===== src/rtl/mem_arbiter_pkg.sv =====
// Shared types and helpers for the round-robin memory-port arbiter.
package mem_pkg;

   localparam int unsigned DEF_NUM_PORTS       = 2;
   localparam int unsigned DEF_ADDR_W          = 32;
   localparam int unsigned DEF_DATA_W          = 32;
   localparam int unsigned DEF_STRB_W          = DEF_DATA_W / 8;
   localparam int unsigned DEF_MAX_OUTSTANDING = 4;
   localparam int unsigned PORT_ID_W           = (DEF_NUM_PORTS > 1) ? $clog2(DEF_NUM_PORTS) : 1;

   // rr_pick works on a fixed 8-port window; callers zero-extend their valid vector
   localparam int unsigned MAX_PORTS = 8;
   localparam int unsigned PICK_W    = 3;

   typedef logic [PORT_ID_W-1:0] port_id_t;

   typedef struct packed {
      logic [DEF_ADDR_W-1:0] addr;
      logic                  wen;
      logic [DEF_DATA_W-1:0] wdata;
      logic [DEF_STRB_W-1:0] wstrb;
   } mem_req_t;

   typedef struct packed {
      logic [DEF_DATA_W-1:0] rdata;
   } mem_resp_t;

   // First set bit of valid at or after ptr, wrapping modulo n; 0 when none is set
   function automatic logic [PICK_W-1:0] rr_pick(input logic [MAX_PORTS-1:0] valid,
                                                 input logic [PICK_W-1:0]    ptr,
                                                 input int unsigned          n);
      logic [PICK_W-1:0] pick;
      logic              found;
      int unsigned       idx;
      pick  = '0;
      found = 1'b0;
      for (int unsigned i = 0; i < MAX_PORTS; i++) begin
         idx = (32'(ptr) + i) % n;
         if (i < n && !found && valid[idx[PICK_W-1:0]]) begin
            pick  = PICK_W'(idx);
            found = 1'b1;
         end
      end
      return pick;
   endfunction

endpackage


===== src/rtl/mem_arbiter_if.sv =====
// Requester-side and memory-side handshake bundle for mem_arbiter.
interface mem_arbiter_if
   import mem_pkg::*;
#(
   parameter int unsigned NUM_PORTS = DEF_NUM_PORTS,
   parameter int unsigned ADDR_W    = DEF_ADDR_W,
   parameter int unsigned DATA_W    = DEF_DATA_W
);
   logic [NUM_PORTS-1:0]            req_valid;
   logic [NUM_PORTS-1:0]            req_ready;
   logic [NUM_PORTS*ADDR_W-1:0]     req_addr;
   logic [NUM_PORTS-1:0]            req_wen;
   logic [NUM_PORTS*DATA_W-1:0]     req_wdata;
   logic [NUM_PORTS*DATA_W/8-1:0]   req_wstrb;
   logic [NUM_PORTS-1:0]            resp_valid;
   logic [DATA_W-1:0]               resp_rdata;

   logic                            mem_req_valid;
   logic                            mem_req_ready;
   logic [ADDR_W-1:0]               mem_req_addr;
   logic                            mem_req_wen;
   logic [DATA_W-1:0]               mem_req_wdata;
   logic [DATA_W/8-1:0]             mem_req_wstrb;
   logic                            mem_resp_valid;
   logic [DATA_W-1:0]               mem_resp_rdata;

   // Arbiter side
   modport slave (
      input  req_valid, req_addr, req_wen, req_wdata, req_wstrb,
      input  mem_req_ready, mem_resp_valid, mem_resp_rdata,
      output req_ready, resp_valid, resp_rdata,
      output mem_req_valid, mem_req_addr, mem_req_wen, mem_req_wdata, mem_req_wstrb
   );

   // Requesters plus memory
   modport master (
      output req_valid, req_addr, req_wen, req_wdata, req_wstrb,
      output mem_req_ready, mem_resp_valid, mem_resp_rdata,
      input  req_ready, resp_valid, resp_rdata,
      input  mem_req_valid, mem_req_addr, mem_req_wen, mem_req_wdata, mem_req_wstrb
   );
endinterface


===== src/rtl/mem_arbiter_id_fifo.sv =====
// Synchronous FIFO of requester IDs, used to route in-order responses.
module id_fifo
   import mem_pkg::*;
#(
   parameter int unsigned DEPTH = DEF_MAX_OUTSTANDING,
   parameter int unsigned W     = 1
) (
   input  logic                     clk,
   input  logic                     reset,
   input  logic                     push,
   input  logic                     pop,
   input  logic [W-1:0]             din,
   output logic                     full,
   output logic                     empty,
   output logic [$clog2(DEPTH):0]   count,
   output logic [W-1:0]             head
);
   localparam int unsigned PTR_W = (DEPTH > 1) ? $clog2(DEPTH) : 1;
   localparam int unsigned CNT_W = $clog2(DEPTH) + 1;

   logic [W-1:0]     mem [DEPTH];
   logic [PTR_W-1:0] wptr;
   logic [PTR_W-1:0] rptr;
   logic             do_push;
   logic             do_pop;

   function automatic logic [PTR_W-1:0] next_ptr(input logic [PTR_W-1:0] p);
      return (p == PTR_W'(DEPTH - 1)) ? '0 : p + PTR_W'(1);
   endfunction

   assign full    = (count == CNT_W'(DEPTH));
   assign empty   = (count == '0);
   assign do_push = push && !full;
   assign do_pop  = pop && !empty;
   assign head    = mem[rptr];

   // Storage needs no reset: entries are only read while count says they are valid
   always_ff @(posedge clk) begin
      if (do_push) mem[wptr] <= din;
   end

   always_ff @(posedge clk or negedge reset) begin
      if (!reset) begin
         wptr  <= '0;
         rptr  <= '0;
         count <= '0;
      end else begin
         if (do_push) wptr <= next_ptr(wptr);
         if (do_pop)  rptr <= next_ptr(rptr);
         case ({do_push, do_pop})
            2'b10:   count <= count + CNT_W'(1);
            2'b01:   count <= count - CNT_W'(1);
            default: count <= count;
         endcase
      end
   end
endmodule


===== src/rtl/mem_arbiter.sv =====
// Round-robin arbiter sharing one memory port; responses routed back in order.
module mem_arbiter
   import mem_pkg::*;
#(
   parameter int unsigned NUM_PORTS       = DEF_NUM_PORTS,
   parameter int unsigned ADDR_W          = DEF_ADDR_W,
   parameter int unsigned DATA_W          = DEF_DATA_W,
   parameter int unsigned MAX_OUTSTANDING = DEF_MAX_OUTSTANDING
) (
   input  logic                              clk,
   input  logic                              reset,
   mem_arbiter_if.slave                      bus,
   output logic [$clog2(MAX_OUTSTANDING):0]  outstanding,
   output logic                              err
);
   localparam int unsigned ID_W   = (NUM_PORTS > 1) ? $clog2(NUM_PORTS) : 1;
   localparam int unsigned STRB_W = DATA_W / 8;

   typedef struct packed {
      logic [ADDR_W-1:0] addr;
      logic              wen;
      logic [DATA_W-1:0] wdata;
      logic [STRB_W-1:0] wstrb;
   } req_t;

   logic [ID_W-1:0]      rr_ptr;
   logic [ID_W-1:0]      grant;
   logic [ID_W-1:0]      head;
   logic                 any_valid;
   logic                 full;
   logic                 empty;
   logic                 issue;
   logic                 accept;
   logic                 resp_fire;
   req_t                 sel;
   logic [NUM_PORTS-1:0] ready;
   logic [NUM_PORTS-1:0] rvalid;

   assign any_valid = |bus.req_valid;
   assign grant     = ID_W'(rr_pick(MAX_PORTS'(bus.req_valid), PICK_W'(rr_ptr), NUM_PORTS));

   // Full is registered state only, so a same-cycle response never opens a slot
   assign issue     = reset && any_valid && !full;
   assign accept    = issue && bus.mem_req_ready;
   assign resp_fire = reset && bus.mem_resp_valid && !empty;

   always_comb begin
      sel = '0;
      if (any_valid) begin
         sel.addr  = bus.req_addr[grant*ADDR_W +: ADDR_W];
         sel.wen   = bus.req_wen[grant];
         sel.wdata = bus.req_wdata[grant*DATA_W +: DATA_W];
         sel.wstrb = bus.req_wstrb[grant*STRB_W +: STRB_W];
      end
   end

   always_comb begin
      ready = '0;
      if (accept) ready[grant] = 1'b1;
   end

   always_comb begin
      rvalid = '0;
      if (resp_fire) rvalid[head] = 1'b1;
   end

   assign bus.mem_req_valid = issue;
   assign bus.mem_req_addr  = sel.addr;
   assign bus.mem_req_wen   = sel.wen;
   assign bus.mem_req_wdata = sel.wdata;
   assign bus.mem_req_wstrb = sel.wstrb;
   assign bus.req_ready     = ready;
   assign bus.resp_valid    = rvalid;
   assign bus.resp_rdata    = bus.mem_resp_rdata;

   always_ff @(posedge clk or negedge reset) begin
      if (!reset) begin
         rr_ptr <= '0;
      end else if (accept) begin
         rr_ptr <= (grant == ID_W'(NUM_PORTS - 1)) ? '0 : grant + ID_W'(1);
      end
   end

   // A response with nothing outstanding is dropped and latched as an error
   always_ff @(posedge clk or negedge reset) begin
      if (!reset) begin
         err <= 1'b0;
      end else if (bus.mem_resp_valid && empty) begin
         err <= 1'b1;
      end
   end

   id_fifo #(
      .DEPTH (MAX_OUTSTANDING),
      .W     (ID_W)
   ) u_id_fifo (
      .clk   (clk),
      .reset (reset),
      .push  (accept),
      .pop   (resp_fire),
      .din   (grant),
      .full  (full),
      .empty (empty),
      .count (outstanding),
      .head  (head)
   );
endmodule


===== src/flat_wrapper.sv =====
// flat-port wrapper written by rule: the top's interface ports become plain ports
module mem_arbiter_flat import mem_pkg::*;
#(
   parameter int unsigned NUM_PORTS       = DEF_NUM_PORTS,
   parameter int unsigned ADDR_W          = DEF_ADDR_W,
   parameter int unsigned DATA_W          = DEF_DATA_W,
   parameter int unsigned MAX_OUTSTANDING = DEF_MAX_OUTSTANDING
)
  (clk, reset, outstanding, err, bus_req_valid, bus_req_addr, bus_req_wen, bus_req_wdata, bus_req_wstrb, bus_mem_req_ready, bus_mem_resp_valid, bus_mem_resp_rdata, bus_req_ready, bus_resp_valid, bus_resp_rdata, bus_mem_req_valid, bus_mem_req_addr, bus_mem_req_wen, bus_mem_req_wdata, bus_mem_req_wstrb);
  mem_arbiter_if #(.NUM_PORTS(NUM_PORTS), .ADDR_W(ADDR_W), .DATA_W(DATA_W)) bus_i ();
  input  logic clk;
  input  logic reset;
  output logic [$clog2(MAX_OUTSTANDING):0] outstanding;
  output logic err;
  input wire logic [$bits(bus_i.req_valid)-1:0] bus_req_valid;
  input wire logic [$bits(bus_i.req_addr)-1:0] bus_req_addr;
  input wire logic [$bits(bus_i.req_wen)-1:0] bus_req_wen;
  input wire logic [$bits(bus_i.req_wdata)-1:0] bus_req_wdata;
  input wire logic [$bits(bus_i.req_wstrb)-1:0] bus_req_wstrb;
  input wire logic [$bits(bus_i.mem_req_ready)-1:0] bus_mem_req_ready;
  input wire logic [$bits(bus_i.mem_resp_valid)-1:0] bus_mem_resp_valid;
  input wire logic [$bits(bus_i.mem_resp_rdata)-1:0] bus_mem_resp_rdata;
  output wire logic [$bits(bus_i.req_ready)-1:0] bus_req_ready;
  output wire logic [$bits(bus_i.resp_valid)-1:0] bus_resp_valid;
  output wire logic [$bits(bus_i.resp_rdata)-1:0] bus_resp_rdata;
  output wire logic [$bits(bus_i.mem_req_valid)-1:0] bus_mem_req_valid;
  output wire logic [$bits(bus_i.mem_req_addr)-1:0] bus_mem_req_addr;
  output wire logic [$bits(bus_i.mem_req_wen)-1:0] bus_mem_req_wen;
  output wire logic [$bits(bus_i.mem_req_wdata)-1:0] bus_mem_req_wdata;
  output wire logic [$bits(bus_i.mem_req_wstrb)-1:0] bus_mem_req_wstrb;
  assign bus_i.req_valid = bus_req_valid;
  assign bus_i.req_addr = bus_req_addr;
  assign bus_i.req_wen = bus_req_wen;
  assign bus_i.req_wdata = bus_req_wdata;
  assign bus_i.req_wstrb = bus_req_wstrb;
  assign bus_i.mem_req_ready = bus_mem_req_ready;
  assign bus_i.mem_resp_valid = bus_mem_resp_valid;
  assign bus_i.mem_resp_rdata = bus_mem_resp_rdata;
  assign bus_req_ready = bus_i.req_ready;
  assign bus_resp_valid = bus_i.resp_valid;
  assign bus_resp_rdata = bus_i.resp_rdata;
  assign bus_mem_req_valid = bus_i.mem_req_valid;
  assign bus_mem_req_addr = bus_i.mem_req_addr;
  assign bus_mem_req_wen = bus_i.mem_req_wen;
  assign bus_mem_req_wdata = bus_i.mem_req_wdata;
  assign bus_mem_req_wstrb = bus_i.mem_req_wstrb;
  mem_arbiter #(.NUM_PORTS(NUM_PORTS), .ADDR_W(ADDR_W), .DATA_W(DATA_W), .MAX_OUTSTANDING(MAX_OUTSTANDING)) u_core (.clk(clk), .reset(reset), .bus(bus_i), .outstanding(outstanding), .err(err));
endmodule

===== config.mk =====
export PLATFORM = ihp-sg13g2
export DESIGN_NAME = mem_arbiter_flat
export DESIGN_NICKNAME = d
export VERILOG_FILES = /design/src/rtl/mem_arbiter_pkg.sv /design/src/rtl/mem_arbiter_if.sv /design/src/rtl/mem_arbiter_id_fifo.sv /design/src/rtl/mem_arbiter.sv /design/src/flat_wrapper.sv
export SDC_FILE = /design/constraint.sdc
export NUM_CORES = 1
export LEC_CHECK = 0
export ABC_CLOCK_PERIOD_IN_PS = 3400
export BUFFER_PORTS_ARGS = -buffer_cell sg13g2_buf_2
export CORE_MARGIN = 22
export CORE_UTILIZATION = 38
export CTS_BUF_LIST = sg13g2_buf_4
export DETAILED_ROUTE_END_ITERATION = 7
export PLACE_DENSITY = 0.95
export SYNTH_ARGS = -nofsm -noshare
export SYNTH_HDL_FRONTEND = slang
export SYNTH_SLANG_ARGS = --single-unit

===== constraint.sdc =====
create_clock -name clk -period 3.4 [get_ports clk]
set_input_delay 0.34 -clock clk [delete_from_list [all_inputs] [get_ports clk]]
set_output_delay 0.34 -clock clk [all_outputs]
set_load 0.02 [all_outputs]

==> results of run 1 <==
layout make-up:
class | count | area (sq um)
clock buffer | 3 | 43.5
clock inverter | 1 | 5.44
fill | 476 | 3190
inverter | 74 | 408
multi-input combinational | 186 | 1810
sequential | 13 | 637
tie | 4 | 29.0
timing repair buffer | 258 | 2270
cells in the mapped netlist:
| cell type | number |
|---|---|
| mux4_1 | 1 |
| or2_1 | 2 |
| a221oi_1 | 1 |
| buf_2 | 1 |
| nor2_1 | 5 |
| mux2_1 | 7 |
| buf_1 | 55 |
| nor3_1 | 4 |
| and4_1 | 1 |
| a21o_1 | 1 |
| nand3b_1 | 2 |
| inv_1 | 73 |
| nor2b_1 | 1 |
| buf_8 | 1 |
| tiehi | 1 |
| and3_1 | 1 |
| nand3_1 | 70 |
| xnor2_1 | 3 |
| a21oi_1 | 5 |
| inv_4 | 1 |
| and2_1 | 3 |
| nand2_1 | 5 |
| xor2_1 | 2 |
| o21ai_1 | 72 |
| dfrbpq_1 | 13 |
state kept, by name (all words and copies together), names as in the netlist:
register,flops
u_core.u_id_fifo.mem,4
u_core.u_id_fifo.count,3
u_core.u_id_fifo.rptr,2
u_core.u_id_fifo.wptr,2
u_core.err,1
u_core.rr_ptr,1
routing by layer:
metal   vias to the layer above  GRT usage [%]
Metal4                        0          0.466
Metal1                     1460              -
Metal3                       73           14.5
Metal5                        -              0
Metal2                     1298           25.8
path summary, 6_finish.rpt:
kind | slack, ns | to | cells after the start
max in group asynchronous | 2.74 | u_core.u_id_fifo.count[2] | 2
worst min-delay path | 0.29 | u_core.err | 1
worst min register to register | 0.29 | u_core.err | 1
worst max-delay path | 1.31 | bus_mem_req_wdata[23] | 10
worst max register to register | 1.92 | u_core.u_id_fifo.mem[1] | 5
min in group asynchronous | 0.37 | u_core.rr_ptr | 1
critical path, stage by stage:
cell and delay (ns):
buf_2 0.11, inv_4 0.04, o21ai_1 0.26, buf_1 0.20
buf_1 0.14, buf_1 0.17, buf_1 0.19, nand3_1 0.11
o21ai_1 0.06, buf_2 0.13
through the flow:
stage / setup slack (ns) / area [sq um] / cells / power [mW] / hold WS (ns)
5_1_grt: 1.12 / 5210 / 539 / 0.836 / 0.301
3_5_place_dp: 1.26 / 5160 / 535 / 0.731 / 0.275
3_3_place_gp: 1.37 / 5160 / 535 / 0.712 / 0.272
6_report: 1.31 / 5210 / 539 / 0.795 / 0.287
2_1_floorplan: 1.96 / 3320 / 334 / 0.567 / 0.268
4_1_cts: 1.26 / 5210 / 539 / 0.796 / 0.289
logic make-up (layout without fill, tap and decap cells):
kind of cell	count (synthesis)	in the layout	share of synthesized area [%]
AOI/OAI and AO/OA	79	79	22.0
DFF	13	13	19.3
xor gates and xnor gates	5	5	2.20
muxes	8	8	5.01
other	1	4	0.220
and+or+nand+nor	94	94	25.8
buffers and inverters	131	336	25.5
report_power, final:
group,switching (mW),internal (mW)
Clock,0.0310,0.0334
Combinational,0.218,0.187
Sequential,0.0363,0.290
==> results.json, run 1 <==
{
  "outcome": "complete, no violations",
  "drt_first_pass_iters": 7,
  "overflow": 0,
  "final_nets": 716,
  "finalHoldViolCount": 0,
  "cts.sinks": 13,
  "ys_warn_count": 1,
  "io-pin-count": 286,
  "gp_congestion": 0.628,
  "cts_tree": "done",
  "ys_top_cells_by_area": "o21ai_1 (20%), dfrbpq_1 (19%), nand3_1 (19%)",
  "antenna_found_initial": 0,
  "fanout_violations": 0,
  "p_leak_nw": 236,
  "drt-metal2-wl_um": 7930,
  "finalMaxSlewViolations": 0,
  "worstMarginPinSlew_ns": 0.527,
  "worst_clock_skew_ns": 0.00112,
  "maxSlewHeadroom_pct": 79.0,
  "wl_per_cell_um": 26.7,
  "ys_seq_area_share_pct": 19.3,
  "rr_startpoint": "u_core.u_id_fifo.count[1]",
  "synth.avg_cell_area_sq_um": 9.97,
  "die_y_um": 137,
  "setup-tns-final_ns": 0,
  "ctsResizeCount": 0,
  "maxCapViolCount": 0,
  "antenna_left": 0,
  "final_cell_mix": "buf_2 (221), inv_1 (74), o21ai_1 (72)",
  "rsz0062_at_grt": "no",
  "powerDensity_mw_per_mm2": 153,
  "cts_inserted_buffers": 3,
  "highest_layer": "Metal4",
  "coreArea_sq_mm": 0.00840,
  "dpl.hpwl_um": 13000,
  "hold_path_class": "flop to flop",
  "postCtsSetupBuffers": 0,
  "die_w_um": 137,
  "area_growth_syn_to_layout_pct": 58.0,
  "grt_max_degree": 9,
  "synthCells": 331,
  "endpoint_kind": "output pin",
  "setup_viol": 0,
  "syn_area_sq_mm": 0.00330,
  "fin_crit_ns": 2.09,
  "clk_latency_ns": 0.17,
  "critPathLaunch": "bus_req_valid[0]",
  "holdBufCountCts": 0,
  "netlist.area_leader.share_pct": 19.8,
  "critPathLaunchType": "primary input",
  "cp_data_required_time_ns": 3.06,
  "path_clk_slew_ns": 0.05,
  "final_common_cell": "buf_2",
  "wl_metal3_um": 6120,
  "grt_pass1_vias": 2651,
  "numPortBuffers": 221,
  "insertedDiodeCount": 0,
  "vias": 2831,
  "initial_core_util_pct": 39.2,
  "grtUsageTotal_pct": 9.80,
  "grt_pass1_wl_um": 20400,
  "final_layout_size_suffix_gt1_share_pct": 41.7,
  "num_rows": 24,
  "route.detailed.drc": 0,
  "yosysTopAreaCell": "o21ai_1",
  "drt_iter0_drc": 161,
  "tap_cells": 0,
  "fin_util_pct": 62.0,
  "irDropWorstVdd_v": 0.00385,
  "arrival_ns": 1.75,
  "period_share_pct": 61.6,
  "critPathMaxFanout": 8,
  "viasPerCell": 5.25,
  "holdCritStartpoint": "u_core.err",
  "dieArea_sq_mm": 0.0188,
  "ctsLongestPathBuffers": 2,
  "wirelength_um": 14400,
  "synth-seq-cells": 13,
  "root_buffer": "buf_4",
  "max_freq_mhz": 478,
  "cts_max_level": 1,
  "crit_type": "primary input to output pin",
  "metal4WireLength_um": 364,
  "synth.distinct_cells": 25
}
No activity file was read; power rests on OpenSTA's default activity.
==> inputs of run 2 (changes only) <==
--- a/config.mk
+++ b/config.mk
@@ -5,13 +5,13 @@
 export SDC_FILE = /design/constraint.sdc
 export NUM_CORES = 1
 export LEC_CHECK = 0
-export ABC_CLOCK_PERIOD_IN_PS = 3400
+export ABC_CLOCK_PERIOD_IN_PS = 2000
 export BUFFER_PORTS_ARGS = -buffer_cell sg13g2_buf_2
 export CORE_MARGIN = 22
-export CORE_UTILIZATION = 38
+export CORE_UTILIZATION = 35
 export CTS_BUF_LIST = sg13g2_buf_4
 export DETAILED_ROUTE_END_ITERATION = 7
-export PLACE_DENSITY = 0.95
+export PLACE_DENSITY = 0.94
 export SYNTH_ARGS = -nofsm -noshare
 export SYNTH_HDL_FRONTEND = slang
 export SYNTH_SLANG_ARGS = --single-unit
==> constraint.sdc (replaced) <==
create_clock -name clk -period 2 [get_ports clk]
set_input_delay 0.2 -clock clk [delete_from_list [all_inputs] [get_ports clk]]
set_output_delay 0.2 -clock clk [all_outputs]
set_load 0.02 [all_outputs]
==> run 2 against run 1 <==
Worst hold slack worse by 0.068 ns. Die area rose by 5.8%. Sequential power grew 70%. Power is 70% higher. Critical endpoint is now bus_mem_req_addr[27]. Largest power group unchanged. Clock power is 73% higher. Count of clock-buffer cells in the layout did not move. Flip-flop and latch count is the same. Final area is 0.52% higher.
==> results.json, run 2 (same netlist as run 1, synthesis figures left out) <==
{
  "outcome": "complete, no violations",
  "path_clk_slew_ns": 0.05,
  "rsz0062_at_grt": "no",
  "gp_congestion": 0.625,
  "ctsLongestPathBuffers": 2,
  "fin_crit_ns": 1.52,
  "period_share_pct": 76.0,
  "worst_clock_skew_ns": 0.00260,
  "irDropWorstVdd_v": 0.00422,
  "drt-metal2-wl_um": 7630,
  "path_common_cell": "buf_1",
  "p_leak_nw": 278,
  "largestRegisters": "u_core.u_id_fifo.mem: 4 flops, u_core.u_id_fifo.count: 3 flops",
  "clk_latency_ns": 0.17,
  "largest_register_ffs": 4,
  "endpoint_kind": "output pin",
  "final_nets": 719,
  "tap_cells": 0,
  "netSwitchingPower_mw": 0.482,
  "fin_cells": 542,
  "antenna_found_initial": 0,
  "route.detailed.drc": 0,
  "hold_path_class": "primary input to flop",
  "critPathLaunchType": "flop",
  "final_layout_size_suffix_gt1_share_pct": 42.1,
  "vias": 2856,
  "wirelength_um": 14400,
  "overflow": 0,
  "final_common_cell": "buf_2",
  "finalHoldViolCount": 0,
  "arrival_ns": 1.32,
  "pwr-share-clk_pct": 8.3,
  "wl_per_cell_um": 26.6,
  "metal4WireLength_um": 460,
  "cts_max_level": 1,
  "critPathBufInv": 4,
  "cp_data_required_time_ns": 1.80,
  "cts_inserted_buffers": 3,
  "final_cell_area_sq_mm": 0.00524,
  "cts_tree": "done",
  "maxCapViolCount": 0,
  "p_int_mw": 0.870,
  "root_buffer": "buf_4",
  "crit_chain": "o21ai_1, buf_1, buf_1, buf_1, nand3_1, o21ai_1, buf_2",
  "max_freq_mhz": 658,
  "crit_type": "flop to output pin",
  "ctsResizeCount": 0,
  "holdBufCountCts": 0,
  "whs_ns": 0.218,
  "maxSlewHeadroom_pct": 77.9,
  "postCtsSetupBuffers": 0,
  "slowest_stage": "dfrbpq_1",
  "finalMaxSlewViolations": 0,
  "setup-tns-final_ns": 0,
  "dpl.hpwl_um": 13100,
  "io-pin-count": 286,
  "antenna_left": 0,
  "dieArea_sq_mm": 0.0199,
  "comb_power_share_pct": 50.8,
  "area_growth_syn_to_layout_pct": 58.8,
  "grtUsageTotal_pct": 9.29,
  "die_w_um": 141,
  "coreArea_sq_mm": 0.00916,
  "worstMarginPinSlew_ns": 0.555,
  "wl_metal3_um": 6300,
  "dp_cells": 538,
  "drt_iter0_drc": 145,
  "powerDensity_mw_per_mm2": 258,
  "path_delay_family": "buffers and inverters",
  "post_dp_cell_area_sq_mm": 0.00519,
  "grt_pass1_vias": 2590,
  "insertedDiodeCount": 0,
  "top_register": "u_core.u_id_fifo.mem",
  "critPathMaxFanout": 8,
  "numPortBuffers": 221,
  "seq_power_share_pct": 40.9,
  "die_y_um": 141,
  "grt_pass1_wl_um": 19900,
  "drt_first_pass_iters": 4,
  "swShare_pct": 35.6,
  "cts.sinks": 13,
  "initial_core_util_pct": 36.0,
  "grt_max_degree": 9,
  "fanout_violations": 0,
  "slowest_delay_ns": 0.20,
  "setup_viol": 0,
  "num_rows": 25,
  "final_cell_mix": "buf_2 (224), inv_1 (74), o21ai_1 (72)",
  "viasPerCell": 5.27
}
==> run 2: changes by cell type in the layout (fill, tap and decap cells not counted), sizes merged <==
cell  delta
buf      +3
==> run 2: worst paths after layout <==
kind	start	to	slack, ns	cells past startpoint
setup / recovery	u_core.rr_ptr	bus_mem_req_addr[27]	0.48	7
hold / removal	bus_mem_resp_valid	u_core.err	0.22	2
setup reg to reg	u_core.u_id_fifo.count[1]	u_core.u_id_fifo.mem[3]	0.55	5
hold reg to reg	u_core.err	u_core.err	0.30	1
max in group asynchronous	reset	u_core.u_id_fifo.count[2]	1.52	2
min in group asynchronous	reset	u_core.err	0.26	1
==> run 2: metal layers <==
metal   vias to the layer above  global-route usage, %  part of all wire (%)
Metal4                        0                 0.0475                   3.2
Metal3                       80                   13.8                    44
Metal5                        -                      0                     0
Metal1                     1463                      -                     -
Metal2                     1313                   24.8                    53
==> run 2: layout make-up <==
class / count / area [sq um]
sequential: 13 / 637
clock inverter: 1 / 5.44
tie: 4 / 29.0
inverter: 74 / 408
fill: 540 / 3920
timing repair buffer: 261 / 2300
multi-input combinational: 186 / 1810
clock buffer: 3 / 43.5
==> run 2: worst reg2reg max path, stage delays in order, from the launching register on <==
cell and delay (ns):
dfrbpq_1 0.25, nor2_1 0.08, a221oi_1 0.47, buf_2 0.25, nand3_1 0.12, mux2_1 0.16
==> run 2: per-stage QoR <==
step	setup WS [ns]	power [mW]	utilization [%]
global route	0.344	1.43	57.2
global placement	0.584	1.22	56.6
detailed placement	0.508	1.25	56.6
CTS	0.459	1.36	57.2
floorplan	0.827	0.964	-
finish	0.481	1.35	57.2
==> run 2: power groups by stage <==
stage / clock [mW] / sequential, mW / combinational [mW]
after floorplan: 0 / 0.561 / 0.402
after global placement: 0 / 0.552 / 0.664
after detailed placement: 0 / 0.560 / 0.687
after CTS: 0.117 / 0.555 / 0.689
after global routing: 0.126 / 0.563 / 0.742
final: 0.112 / 0.554 / 0.687
==> inputs of run 3 (changes only) <==
--- a/config.mk
+++ b/config.mk
@@ -5,7 +5,7 @@
 export SDC_FILE = /design/constraint.sdc
 export NUM_CORES = 1
 export LEC_CHECK = 0
-export ABC_CLOCK_PERIOD_IN_PS = 2000
+export ABC_CLOCK_PERIOD_IN_PS = 1500
 export BUFFER_PORTS_ARGS = -buffer_cell sg13g2_buf_2
 export CORE_MARGIN = 22
 export CORE_UTILIZATION = 35
==> constraint.sdc (replaced) <==
create_clock -name clk -period 1.5 [get_ports clk]
set_input_delay 0.15 -clock clk [delete_from_list [all_inputs] [get_ports clk]]
set_output_delay 0.15 -clock clk [all_outputs]
set_load 0.02 [all_outputs]
==> run 3 against run 2 <==
Core utilization rose by 1.5 points. Critical path type unchanged. Power rose by 35%. Worst setup slack worse by 0.34 ns. Wire length increased by 0.89%. Via count rose by 0.35%. Largest cell class unchanged. Register-to-register slack got worse by 0.20 ns. Count of clock-buffer cells in the layout unchanged. Clock skew is 0.0015 ns lower. Highest routed layer unchanged. Sequential power rose by 33%. Global-route usage is essentially flat. Largest power group unchanged. Critical path depth unchanged. Combinational power increased by 37%.
==> results.json, run 3 (same netlist as run 1, synthesis figures left out) <==
{
  "path_clk_slew_ns": 0.05,
  "postCtsSetupBuffers": 0,
  "die_w_um": 141,
  "die_y_um": 141,
  "route.detailed.drc": 0,
  "fanout_violations": 0,
  "finalMaxSlewViolations": 0,
  "outcome": "complete, no violations",
  "num_rows": 25,
  "setup_viol": 0,
  "vias": 2866,
  "cts_tree": "done",
  "numPortBuffers": 221,
  "irDropWorstVdd_v": 0.00961,
  "coreArea_sq_mm": 0.00916,
  "grt_max_degree": 9,
  "maxSlewHeadroom_pct": 89.4,
  "insertedDiodeCount": 0,
  "final_layout_size_suffix_gt1_share_pct": 42.6,
  "arrival_ns": 1.21,
  "drt_first_pass_iters": 4,
  "critPathLaunchType": "flop",
  "whs_ns": 0.165,
  "worst_clock_skew_ns": 0.00114,
  "antenna_left": 0,
  "io-pin-count": 286,
  "top_register": "u_core.u_id_fifo.mem",
  "holdBufCountCts": 0,
  "rsz0062_at_grt": "no",
  "drt_iter0_drc": 164,
  "max_freq_mhz": 733,
  "dieArea_sq_mm": 0.0199,
  "overflow": 0,
  "largestRegisters": "u_core.u_id_fifo.mem: 4 flops, u_core.u_id_fifo.count: 3 flops",
  "maxCapViolCount": 0,
  "hold_path_class": "primary input to flop",
  "gp_congestion": 0.620,
  "crit_type": "flop to output pin",
  "largest_register_ffs": 4,
  "dpl.hpwl_um": 13300,
  "cts_inserted_buffers": 3,
  "ctsLongestPathBuffers": 2,
  "period_share_pct": 90.9,
  "ctsResizeCount": 0,
  "cp_data_required_time_ns": 1.35,
  "finalHoldViolCount": 0,
  "powerDensity_mw_per_mm2": 340,
  "final_cell_mix": "buf_2 (227), inv_1 (74), o21ai_1 (72)",
  "final_common_cell": "buf_2",
  "root_buffer": "buf_4",
  "worstMarginPinSlew_ns": 0.265,
  "p_leak_nw": 274,
  "endpoint_kind": "output pin",
  "tap_cells": 0,
  "fin_crit_ns": 1.36,
  "critPathMaxFanout": 8,
  "grt_pass1_wl_um": 20400,
  "viasPerCell": 5.20,
  "setup-tns-final_ns": 0,
  "final_nets": 728,
  "antenna_found_initial": 0,
  "final_cell_area_sq_mm": 0.00537,
  "fin_util_pct": 58.7,
  "cts.sinks": 13,
  "wirelength_um": 14500,
  "wl_per_cell_um": 26.4,
  "clk_latency_ns": 0.17,
  "area_growth_syn_to_layout_pct": 62.9,
  "initial_core_util_pct": 36.0,
  "grtUsageTotal_pct": 9.34,
  "post_dp_cell_area_sq_mm": 0.00533,
  "cts_max_level": 1,
  "grt_pass1_vias": 2743
}
[run 3: cell count changes in the layout (fill, tap and decap cells not counted), sizes merged]
cell	previous run	this run
buf	264	273
[run 3: path summary, 6_finish.rpt]
check	start	to	slack, ns	cells past startpoint
max reg2reg	u_core.u_id_fifo.count[1]	u_core.u_id_fifo.count[1]	0.35	5
min in group asynchronous	reset	u_core.err	0.21	1
min reg2reg	u_core.err	u_core.err	0.29	1
min	bus_mem_resp_valid	u_core.err	0.17	2
max	u_core.rr_ptr	bus_mem_req_addr[16]	0.14	7
max in group asynchronous	reset	u_core.u_id_fifo.wptr[0]	1.07	2
[run 3: critical path, cell delays in order, from the launching register on]
cell and delay, ns:
dfrbpq_1 0.20, o21ai_1 0.17, buf_8 0.13, buf_8 0.07, buf_1 0.14, nand3_1 0.12, o21ai_1 0.07, buf_2 0.14
[run 3: metrics by stage]
step | cells | power, mW | setup slack (ns)
4_1_cts | 551 | 1.84 | 0.134
3_3_place_gp | 547 | 1.65 | 0.265
5_1_grt | 551 | 1.93 | 0.0463
2_1_floorplan | 334 | 1.28 | 0.327
6_report | 551 | 1.83 | 0.137
3_5_place_dp | 547 | 1.69 | 0.230
[run 3: routing by layer]
metal	wire [um]	part of all wire (%)	GRT usage [%]
Metal5	0	0	0
Metal4	501	3.5	0.166
Metal3	6180	43	13.6
Metal2	7840	54	25.0
[run 3: area by class of cell]
class                           instances  area [sq um]
Clock inverter                          1          5.44
Sequential cell                        13           637
Multi-Input combinational cell        186          1810
Timing Repair Buffer                  270          2440
Clock buffer                            3          43.5
Inverter                               74           408
Fill cell                             530          3790
Tie cell                                4          29.0
[run 3: power breakdown]
part | internal, mW | switching (mW)
Combinational | 0.453 | 0.491
Sequential | 0.657 | 0.0784
Clock | 0.0757 | 0.0710
Total | 1.19 | 0.640
